$ cat config.mk
export PLATFORM = asap7
export DESIGN_NAME = fetch_unit_flat
export DESIGN_NICKNAME = d
export VERILOG_FILES = /design/src/rtl/fetch_unit_if.sv /design/src/rtl/fetch_unit.sv /design/src/flat_wrapper.sv
export SDC_FILE = /design/constraint.sdc
export NUM_CORES = 1
export LEC_CHECK = 0
export BUFFER_PORTS_ARGS = -buffer_cell BUFx2_ASAP7_75t_R
export CAP_MARGIN = 20
export CORE_ASPECT_RATIO = 0.75
export CORE_MARGIN = 2.5
export CORE_UTILIZATION = 30
export CORNER = BC
export CTS_BUF_LIST = BUFx8_ASAP7_75t_R
export DETAILED_ROUTE_END_ITERATION = 10
export GPL_TIMING_DRIVEN = 0
export HOLD_SLACK_MARGIN = 15.0
export PLACE_DENSITY = 0.61
export REMOVE_ABC_BUFFERS = 1
export SYNTH_ARGS = -nofsm -noshare
export SYNTH_HDL_FRONTEND = slang
export SYNTH_SLANG_ARGS = --single-unit
$ cat constraint.sdc
# times in ps, capacitances in fF
create_clock -name clk -period 210 [get_ports clk]
set_input_delay 0 -clock clk [delete_from_list [all_inputs] [get_ports clk]]
set_output_delay 0 -clock clk [all_outputs]
set_load 0.5 [all_outputs]
$ cat src/rtl/fetch_unit_if.sv
// Fetch unit bus bundle: instruction-memory request/response channel plus the decoder-facing beat.
interface fetch_unit_if;
    logic        imem_req_valid;
    logic        imem_req_ready;
    logic [31:0] imem_addr;
    logic        imem_rsp_valid;
    logic [31:0] imem_rsp_data;
    logic        redirect;
    logic [31:0] redirect_pc;
    logic        out_valid;
    logic        out_ready;
    logic [31:0] out_insn;
    logic [31:0] out_pc;
    logic        out_fault;

    modport master (
        output imem_req_valid, imem_addr, out_valid, out_insn, out_pc, out_fault,
        input  imem_req_ready, imem_rsp_valid, imem_rsp_data, redirect, redirect_pc, out_ready
    );

    modport slave (
        input  imem_req_valid, imem_addr, out_valid, out_insn, out_pc, out_fault,
        output imem_req_ready, imem_rsp_valid, imem_rsp_data, redirect, redirect_pc, out_ready
    );
endinterface

$ cat src/rtl/fetch_unit.sv
// Instruction fetch stage: sequential word requests, in-order response FIFO, redirect flush.
// Define FETCH_MISALIGN_EN to turn misaligned redirect targets into a sticky fault beat.
module fetch_unit #(
    parameter logic [31:0] RESET_PC = 32'h0000_0000,
    parameter int unsigned DEPTH    = 2
) (
    input logic          clk,
    input logic          rst,
    fetch_unit_if.master bus
);
    localparam int AW = $clog2(DEPTH);
    localparam int CW = AW + 1;
    // Stale responses from several redirects can overlap new requests, so the drop counter gets headroom.
    localparam int DW = AW + 4;
    localparam logic [CW:0] CREDIT = (CW+1)'(DEPTH);

    typedef enum logic {ST_RUN, ST_FAULT} state_t;

    state_t        state_q, state_d;
    logic          started;
    logic [31:0]   pc, head_pc;
    logic [CW-1:0] inflight, fifo_count;
    logic [DW-1:0] drop_cnt;
    logic [AW-1:0] rd_ptr, wr_ptr;
    logic [31:0]   fifo_mem [DEPTH];

    logic [31:0]   target_pc;
    logic          target_bad;
    logic          in_fault, fifo_empty, req_ok, out_ok, issue, push, pop;
    logic [CW:0]   used;

`ifdef FETCH_MISALIGN_EN
    assign target_pc  = bus.redirect_pc;
    assign target_bad = (bus.redirect_pc[1:0] != 2'b00);
`else
    assign target_pc  = bus.redirect_pc & 32'hFFFF_FFFC;
    assign target_bad = 1'b0;
`endif

    always_comb begin
        in_fault   = (state_q == ST_FAULT);
        fifo_empty = (fifo_count == '0);
        used       = {1'b0, inflight} + {1'b0, fifo_count};
        req_ok     = started && !rst && !bus.redirect && !in_fault && (used < CREDIT);
        out_ok     = !rst && !bus.redirect && (in_fault || !fifo_empty);
        issue      = req_ok && bus.imem_req_ready;
        push       = bus.imem_rsp_valid && (drop_cnt == '0) && !bus.redirect && !in_fault;
        pop        = out_ok && bus.out_ready && !in_fault;
    end

    always_ff @(posedge clk) begin
        if (rst) begin
            state_q <= ST_RUN;
        end else begin
            state_q <= state_d;
        end
    end

    always_comb begin
        state_d = state_q;
        if (bus.redirect) begin
            state_d = target_bad ? ST_FAULT : ST_RUN;
        end
    end

    always_comb begin
        bus.imem_req_valid = req_ok;
        bus.imem_addr      = pc;
        bus.out_valid      = out_ok;
        bus.out_fault      = out_ok && in_fault;
        bus.out_insn       = '0;
        bus.out_pc         = '0;
        if (in_fault) begin
            bus.out_pc = head_pc;
        end else if (!fifo_empty) begin
            bus.out_insn = fifo_mem[rd_ptr];
            bus.out_pc   = head_pc;
        end
    end

    // On redirect the live in-flight count is handed to drop_cnt; a response landing in that same cycle is one of them.
    always_ff @(posedge clk) begin
        if (rst) begin
            started    <= 1'b0;
            pc         <= RESET_PC;
            head_pc    <= RESET_PC;
            inflight   <= '0;
            drop_cnt   <= '0;
            fifo_count <= '0;
            rd_ptr     <= '0;
            wr_ptr     <= '0;
        end else begin
            started <= 1'b1;
            if (bus.redirect) begin
                pc         <= target_pc;
                head_pc    <= target_pc;
                fifo_count <= '0;
                rd_ptr     <= '0;
                wr_ptr     <= '0;
                inflight   <= '0;
                drop_cnt   <= drop_cnt + DW'(inflight) - DW'(bus.imem_rsp_valid);
            end else begin
                if (issue) begin
                    pc <= pc + 32'd4;
                end
                if (pop) begin
                    head_pc <= head_pc + 32'd4;
                    rd_ptr  <= rd_ptr + AW'(1);
                end
                if (push) begin
                    wr_ptr <= wr_ptr + AW'(1);
                end
                if (bus.imem_rsp_valid && (drop_cnt != '0)) begin
                    drop_cnt <= drop_cnt - DW'(1);
                end
                fifo_count <= fifo_count + CW'(push) - CW'(pop);
                inflight   <= inflight + CW'(issue) - CW'(push);
            end
        end
    end

    always_ff @(posedge clk) begin
        if (push) begin
            fifo_mem[wr_ptr] <= bus.imem_rsp_data;
        end
    end
endmodule

$ cat src/flat_wrapper.sv
// flat-port wrapper written by rule: the top's interface ports become plain ports
module fetch_unit_flat 
#(
    parameter logic [31:0] RESET_PC = 32'h0000_0000,
    parameter int unsigned DEPTH    = 2
)
  (clk, rst, bus_imem_req_valid, bus_imem_addr, bus_out_valid, bus_out_insn, bus_out_pc, bus_out_fault, bus_imem_req_ready, bus_imem_rsp_valid, bus_imem_rsp_data, bus_redirect, bus_redirect_pc, bus_out_ready);
  fetch_unit_if bus_i ();
  input logic clk;
  input logic rst;
  output wire logic [$bits(bus_i.imem_req_valid)-1:0] bus_imem_req_valid;
  output wire logic [$bits(bus_i.imem_addr)-1:0] bus_imem_addr;
  output wire logic [$bits(bus_i.out_valid)-1:0] bus_out_valid;
  output wire logic [$bits(bus_i.out_insn)-1:0] bus_out_insn;
  output wire logic [$bits(bus_i.out_pc)-1:0] bus_out_pc;
  output wire logic [$bits(bus_i.out_fault)-1:0] bus_out_fault;
  input wire logic [$bits(bus_i.imem_req_ready)-1:0] bus_imem_req_ready;
  input wire logic [$bits(bus_i.imem_rsp_valid)-1:0] bus_imem_rsp_valid;
  input wire logic [$bits(bus_i.imem_rsp_data)-1:0] bus_imem_rsp_data;
  input wire logic [$bits(bus_i.redirect)-1:0] bus_redirect;
  input wire logic [$bits(bus_i.redirect_pc)-1:0] bus_redirect_pc;
  input wire logic [$bits(bus_i.out_ready)-1:0] bus_out_ready;
  assign bus_imem_req_valid = bus_i.imem_req_valid;
  assign bus_imem_addr = bus_i.imem_addr;
  assign bus_out_valid = bus_i.out_valid;
  assign bus_out_insn = bus_i.out_insn;
  assign bus_out_pc = bus_i.out_pc;
  assign bus_out_fault = bus_i.out_fault;
  assign bus_i.imem_req_ready = bus_imem_req_ready;
  assign bus_i.imem_rsp_valid = bus_imem_rsp_valid;
  assign bus_i.imem_rsp_data = bus_imem_rsp_data;
  assign bus_i.redirect = bus_redirect;
  assign bus_i.redirect_pc = bus_redirect_pc;
  assign bus_i.out_ready = bus_out_ready;
  fetch_unit #(.RESET_PC(RESET_PC), .DEPTH(DEPTH)) u_core (.clk(clk), .rst(rst), .bus(bus_i));
endmodule
# [Word level (Yosys, flattened, before mapping)]
# Memories as Yosys holds them, arrays and structs flattened. A register that Yosys moved wholly into a read port is not among the register bits.
# Cells that the tools add are included.
[word_totals] latch_bits=0 mem_bits_ro=0 regBits=76 output_inout_bits=99 in_bits=70 ram_bits=64 n_memories=1 elab_cells=57
[memory_table] name="u_core.fifo_mem" depth=2 width=32 rd=1 rd_clocked_by_memory_dff=1 write_ports=1 line_no="fetch_unit.sv:25" source="logic [31:0] fifo_mem [DEPTH];"
[classes] n_mux=13 shift=0 n_reduce_logical=20 mul=0 div=0 eq_ne=0 add_sub_neg=12 bitwise_logic=0 n_lt_le_gt_ge=1
[ops] operator="$mux 32" n=6
[ops] operator="$add 32x3->32 const B" n=2
[ops] operator="$logic_and 1x1->1" n=10
[ops] operator="$mux 5" n=2
[ops] operator="$reduce_bool 2->1" n=3
[ops] operator="$add 5x2->5" n=1
[ops] operator="$logic_not 5->1" n=1
[ops] operator="$mux 1" n=5
[ops] operator="$reduce_bool 5->1" n=1
[ops] operator="$sub 5x1->5" n=1
[ops] operator="$sub 5x1->5 const B" n=1
[ops] operator="$add 2x1->2" n=2
[ops] operator="$sub 2x1->2" n=2
[ops] operator="$add 2x2->3" n=1
[ops] operator="$logic_not 1->1" n=3
[ops] operator="$lt 3x2->1 const B" n=1
[ops] operator="$add 1x1->1 const B" n=2
[ops] operator="$logic_not 2->1" n=1
[ops] operator="$reduce_or 2->1" n=1

# [Depth between registers and ports, before layout]
# Gate-level depths: netlist of the first run.
[depth] depth_word=7 mapped_depth=9

# [Worst setup path after synthesis of the first run]
# Ideal clock, no wire load.
[synth_path] path_type="reg-to-reg" start="reg u_core.head_pc[3]" end="reg u_core.head_pc[26]" arrival_ps=217.0 required_time_ps=194.6 path_stages_with_launch=8 synth_period_minus_slack_ps=232.3 n_path_buf=2 path_slack_ps=-22.3 path_cell_list="DFFHQNx1 OR5x1 BUFx3 OR4x1 BUFx3 OR5x1 XOR2x2 AO32x1"
[synth_via] elab_chain_cells=3
[synth_rtl] element="start: declaration" line_no="fetch_unit.sv:21" source="logic [31:0] pc, head_pc;"
[synth_rtl] element="start signal: assignment" line_no="fetch_unit.sv:96" source="head_pc <= target_pc;"
[synth_rtl] element="start signal: assignment" line_no="fetch_unit.sv:107" source="head_pc <= head_pc + 32'd4;"
[synth_rtl] element="$add 32x3->32" line_no="fetch_unit.sv:107"
[synth_rtl] element="$mux 32" line_no="fetch_unit.sv:106" source="if (pop) begin"
[synth_rtl] element="$mux 32" line_no="fetch_unit.sv:94" source="if (bus.redirect) begin"
# Every way passes these cells. The select of a mux whose other input is x is not followed.
# A chain may end at the register's enable or synchronous reset.

# [Worst setup path after layout of the first run]
[layout_path] start="reg u_core.inflight[0]" end="reg u_core.drop_cnt[3]"
[layout_via] elab_chain_cells=3
[layout_rtl] element="start: declaration" line_no="fetch_unit.sv:22" source="logic [CW-1:0] inflight, fifo_count;"
[layout_rtl] element="start signal: assignment" line_no="fetch_unit.sv:117" source="inflight <= inflight + CW'(issue) - CW'(push);"
[layout_rtl] element="$add 5x2->5" line_no="fetch_unit.sv:101" source="drop_cnt <= drop_cnt + DW'(inflight) - DW'(bus.imem_rsp_valid);"
[layout_rtl] element="$sub 5x1->5" line_no="fetch_unit.sv:101"
[layout_rtl] element="$mux 5" line_no="fetch_unit.sv:94"
[layout_rtl] element="end signal: assignment" line_no="fetch_unit.sv:101"
[layout_rtl] element="end signal: assignment" line_no="fetch_unit.sv:114" source="drop_cnt <= drop_cnt - DW'(1);"
[layout_rtl] element="end: declaration" line_no="fetch_unit.sv:23" source="logic [DW-1:0] drop_cnt;"
# Every way passes these cells.

==> results of run 1 <==
==> cell families after synthesis <==
kind of cell,count (synthesis),synth area share [%]
AO/OA/AOI/OAI,278,27.1
XOR/XNOR,12,1.70
AND/OR/NAND/NOR,329,26.8
flip-flops,137,35.3
other,1,0.0386
adder cells (fa/ha/maj),2,0.361
buffers and inverters,164,8.68
==> sequential cells by signal (all words and copies together) (netlist names), named ones only <==
signal	count
u_core.fifo_mem	64
u_core.bus.imem_addr	30
u_core.head_pc	30
u_core.drop_cnt	5
u_core.fifo_count	2
u_core.inflight	2
u_core.rd_ptr	1
u_core.started	1
u_core.wr_ptr	1
==> worst paths after layout <==
kind | to | depth (start not counted) | start | slack, ps
min | u_core.bus.imem_addr[12] | 3 | bus_redirect | 15
max | u_core.drop_cnt[3] | 7 | u_core.inflight[0] | -7
min reg2reg | u_core.head_pc[30] | 3 | u_core.head_pc[30] | 50
max reg2reg | u_core.drop_cnt[3] | 7 | u_core.inflight[0] | -7
==> through the flow <==
stage	total power (uW)	TNS [ps]	instances	instance area [um^2]	worst slack (ps)
after floorplan	2610	-6253	854	108	-101
after global placement	2780	-19759	1137	123	-188
after detailed placement	2790	-14323	1141	124	-183
after CTS	3810	-20.2	1483	154	-3.92
after global routing	3990	-66.2	1565	162	-10.5
final	3870	-24.5	1565	162	-7.47
==> report_power, final <==
group,switching [uW],leakage [uW],internal [uW]
registers,244,0.0220,1490
logic,523,0.0795,715
clock network,475,0.00371,417
total,1240,0.105,2630
==> cells in the mapped netlist (22+ instances only) <==
library cell	n	area, um^2
OR3x1	32	2.80
DFFHQNx1	137	39.9
NAND2x1	64	5.60
OAI21x1	22	2.57
OA21x2	44	4.49
AO21x1	92	8.05
NOR2x1	108	9.45
AND2x2	35	3.06
OA211x2	44	5.13
INVx1	90	3.94
AO32x1	27	3.15
BUFx2	58	4.23
==> per-layer routing <==
metal / share of wire, % / vias up
M7: 0 / -
M2: 40 / 5879
M4: 14 / 95
M5: 3.0 / 0
M1: - / 4208
M3: 43 / 803
M6: 0 / 0
==> layout make-up <==
class / instances / area [um^2] / area share, %
Timing Repair Buffer: 551 / 43.0 / 26.6
Sequential cell: 137 / 40.2 / 24.8
Tap cell: 122 / 3.56 / 2.20
Clock inverter: 15 / 2.07 / 1.28
Tie cell: 5 / 0.219 / 0.135
Multi-Input combinational cell: 627 / 65.7 / 40.6
Inverter: 91 / 4.05 / 2.50
Clock buffer: 17 / 2.97 / 1.84
==> timing repair <==
action / in CTS / in global routing
hold buffers: 249 / 56
setup buffers: 56 / 25
endpoints found under the hold margin: 130 / 44
cloned: 5 / 1
pin swaps: 23 / 15
gates resized for setup: 41 / 17
setup endpoints to repair: 180 / 79
==> worst min-delay path, delay by kind of cell <==
kind                   cells  cell delay [ps]
buffers and inverters      1               38
AO/OA/AOI/OAI              2               28
==> impl_metrics.ini, run 1 <==
[setup_path]
cp_max_fo = 3
crit_arrival_ps = 265
crit_type = reg -> reg
crit_buf_inv = 0
path_delay_family = compound AO/OA/AOI/OAI gates
crit_chain = OR2x2, AOI21x1, FAx1, FAx1, XOR2x2, OA211x2, AO33x2
critPathMaxStageDelay_ps = 49
crit_slowest_cell = DFFHQNx2
start_kind = flip-flop
cpMostUsedCell = FAx1
endpoint_kind = flip-flop
worstPathRequired_ps = 258

[power_and_ir_drop]
vdd_drop_max_mv = 8.46
leakage_uw = 0.105
power_density_mw_per_mm2 = 23900

[clock_network]
clock-sinks = 137
htree_num_levels = 4
cts_buffer_depth = 2
root_buffer = BUFx8
clk_pin_slew_ps = 14
cts_tree = built
insertion_delay_ps = 52
cts_buffers = 17

[yosys]
synth_seq_cells = 137
seq_area_frac_synth_pct = 35.3
post_synth.cell_area_avg_um2 = 0.123
synth_cell_types = 42
synthCells = 923
yosysWarnings = 1
synthArstFlopShare_pct = 0
syn-cell-area_um2 = 113
ys.flop_type = DFFHQNx1

[global_route]
overflow = 0
grt_max_degree = 65
grt_busiest_layer = M2
grt_use_m4_pct = 3.84
globalRouteTotalUtil_pct = 7.02
grt_pass1_vias = 9464
grt_pass1_wl_mm = 5.33
grtUsagem2_pct = 16.5
m3_usage_pct = 12.3

[final_layout]
fin_nets = 1502
fillers = 1764
syn_to_final_growth_pct = 43.0
utilization_pct = 43.9
final_common_cell = BUFx2
layout_common_cells = 463 x BUFx2, 122 x DFFHQNx1, 106 x NOR2x1
drive_above_1_share_pct = 54.6
n_antenna_cell = 0

[floorplanning]
die_y_um = 21.8
core_area_um2 = 368
die_area_um2 = 599
die_x_um = 27.4
io_pins = 169
rows = 61
start_util_pct = 30.7

[sta]
tightest_slew_ps = 163
slew_headroom_pct = 49.1
finalSetupViolations = 8
period_minus_slack_ps = 217
finClkSkew_ps = 4.50
timing.final.crit_share_pct = 104
finalHoldViolations = 0
whs_ps = 14.9
fmax_mhz = 4600
slew_viol_final = 0
rsz0062_at_grt = true
postLayoutSetupSlackWorst_ps = -7.47

[drt]
routed-wl-m3_mm = 1.57
wl_m4_um = 516
drtIter0Drc = 219
num_vias = 11000
wl_mm = 3.66
m2_length_mm = 1.46
drtPass1Iterations = 4
drc = 0
ant_nets = 0
wl_per_cell_um = 2.34
vias_per_cell = 7.02

[placed_design]
gp_congestion = 0.533
hpwlAfterDp_mm = 2.26
io_buffers = 161

[status]
violations = negative setup slack
status = finished with violations

[job]
cap_violations = 0

[hold_path]
hold_class = in -> reg
Note: power is estimated with default switching activity, not from simulation.
==> inputs of run 2 (changes only) <==
- clock period: 210 -> 180 ps (I/O delays scaled with it)
==> run 2 against run 1 <==
  * Combinational power grew 39%
  * Clock-buffer cell count unchanged
  * The run still ends with negative setup slack unresolved
  * Worst hold slack lost 4.8 ps
  * Die area unchanged
  * Register-to-register slack worse by 29 ps
  * Flip-flop and latch count is the same
  * Non-clock buffer count increased by 52
  * Final cell count up 4.7%
  * Total power up 26%
  * Setup slack got worse by 29 ps
  * Global-route usage grew 0.80 points
==> impl_metrics.ini, run 2 (synthesis results as in run 1) <==
[global_route]
overflow = 0
globalRouteTotalUtil_pct = 7.82
grt_busiest_layer = M2
grt_max_degree = 65
grt_pass1_vias = 10300
grt_use_m4_pct = 4.31
grt_pass1_wl_mm = 5.90
m3_usage_pct = 14.3
grtUsagem2_pct = 17.9

[hold_path]
hold_class = in -> reg

[setup_path]
crit_arrival_ps = 265
crit_type = reg -> reg
cp_max_fo = 3
worstPathRequired_ps = 229
endpoint_kind = flip-flop
start_kind = flip-flop

[final_layout]
design_area_um2 = 179
largest_register_ffs = 64
fillers = 1674
drive_above_1_share_pct = 61.0
ff_latch_area_um2 = 40.2
final_common_cell = BUFx2
multi_input_area_um2 = 72.9
top_register = u_core.fifo_mem
fin_nets = 1576
n_antenna_cell = 0
syn_to_final_growth_pct = 58.0
layout_common_cells = 392 x BUFx2, 141 x BUFx3, 121 x DFFHQNx1

[drt]
drtPass1Iterations = 3
drc = 0
ant_nets = 0
wl_mm = 4.13
vias_per_cell = 7.11
num_vias = 11700
wl_per_cell_um = 2.52
drtIter0Drc = 210

[sta]
tightest_slew_ps = 130
slew_viol_final = 0
finalHoldViolations = 0
slew_headroom_pct = 59.3
rsz0062_at_grt = true
timing.final.crit_share_pct = 120
finalSetupViolations = 195
setup_tns_ps = -3070
postLayoutSetupSlackWorst_ps = -36.0
fmax_mhz = 4630
finClkSkew_ps = 5.13
whs_ps = 10.1
period_minus_slack_ps = 216

[status]
violations = negative setup slack
status = finished with violations

[clock_network]
cts_buffers = 17
cts_buffer_depth = 2
clock-sinks = 137
insertion_delay_ps = 51
clk_pin_slew_ps = 14
cts_tree = built
htree_num_levels = 4
root_buffer = BUFx8

[placed_design]
placed_area_um2 = 124
hpwlAfterDp_mm = 2.26
io_buffers = 161
gp_congestion = 0.533

[floorplanning]
die_y_um = 21.8
rows = 61
die_x_um = 27.4
die_area_um2 = 599
io_pins = 169
start_util_pct = 30.7
core_area_um2 = 368

[power_and_ir_drop]
vdd_drop_max_mv = 8.55
leakage_uw = 0.131
power_density_mw_per_mm2 = 27200

[job]
cap_violations = 0
==> run 2: metrics by stage <==
stage,setup slack (ps),util (%),std cells,power [uW]
3_5_place_dp,-213,33.7,1141,3260
5_1_grt,-40.2,48.6,1639,4990
3_3_place_gp,-218,33.4,1137,3250
4_1_cts,-34.4,46.3,1584,4680
2_1_floorplan,-131,-,854,3050
6_report,-36.0,48.6,1639,4860
==> run 2: layout make-up <==
| class | count | area share (%) |
|---|---|---|
| Clock buffer | 17 | 1.66 |
| Multi-Input combinational cell | 648 | 40.7 |
| Tie cell | 5 | 0.122 |
| Timing Repair inverter | 1 | 0.0408 |
| Timing Repair Buffer | 603 | 29.6 |
| Tap cell | 122 | 1.99 |
| Clock inverter | 15 | 1.16 |
| Sequential cell | 137 | 22.5 |
| Inverter | 91 | 2.27 |
==> run 2: worst paths after layout <==
kind	from	slack (ps)	endpoint	cells after the start
hold reg to reg	u_core.fifo_mem[1][22]	49	u_core.fifo_mem[1][22]	2
setup / recovery	u_core.inflight[0]	-36	u_core.drop_cnt[3]	7
setup reg to reg	u_core.inflight[0]	-36	u_core.drop_cnt[3]	7
hold / removal	bus_redirect	10	u_core.bus.imem_addr[19]	3
==> run 2: worst max-delay path: stages, from the launching register on <==
cell	delay (ps)
DFFHQNx2	49
OR2x2	20
AOI21x1	12
FAx1	28
FAx1	25
XOR2x2	28
OA211x2	22
AO33x2	28
==> run 2: timing repair <==
action                                  in CTS  in global routing
pin swaps                                  125                 92
setup buffers                              114                 21
cloned                                      31                  7
hold buffers                               266                 30
gates resized for setup                    193                 82
endpoints found under the setup margin     200                199
endpoints found under the hold margin      131                 30
==> run 2: routing by layer <==
metal  wire, um  vias to the layer above
M5          103                        0
M4          628                       95
M3         1850                      874
M6            0                        0
M2         1550                     6305
M1            -                     4377
M7            0                        -
==> run 2: report_power, final <==
part / switching, uW / internal (uW) / total, uW
Sequential: 354 / 1740 / 2100
Combinational: 680 / 1040 / 1720
Clock: 559 / 487 / 1050
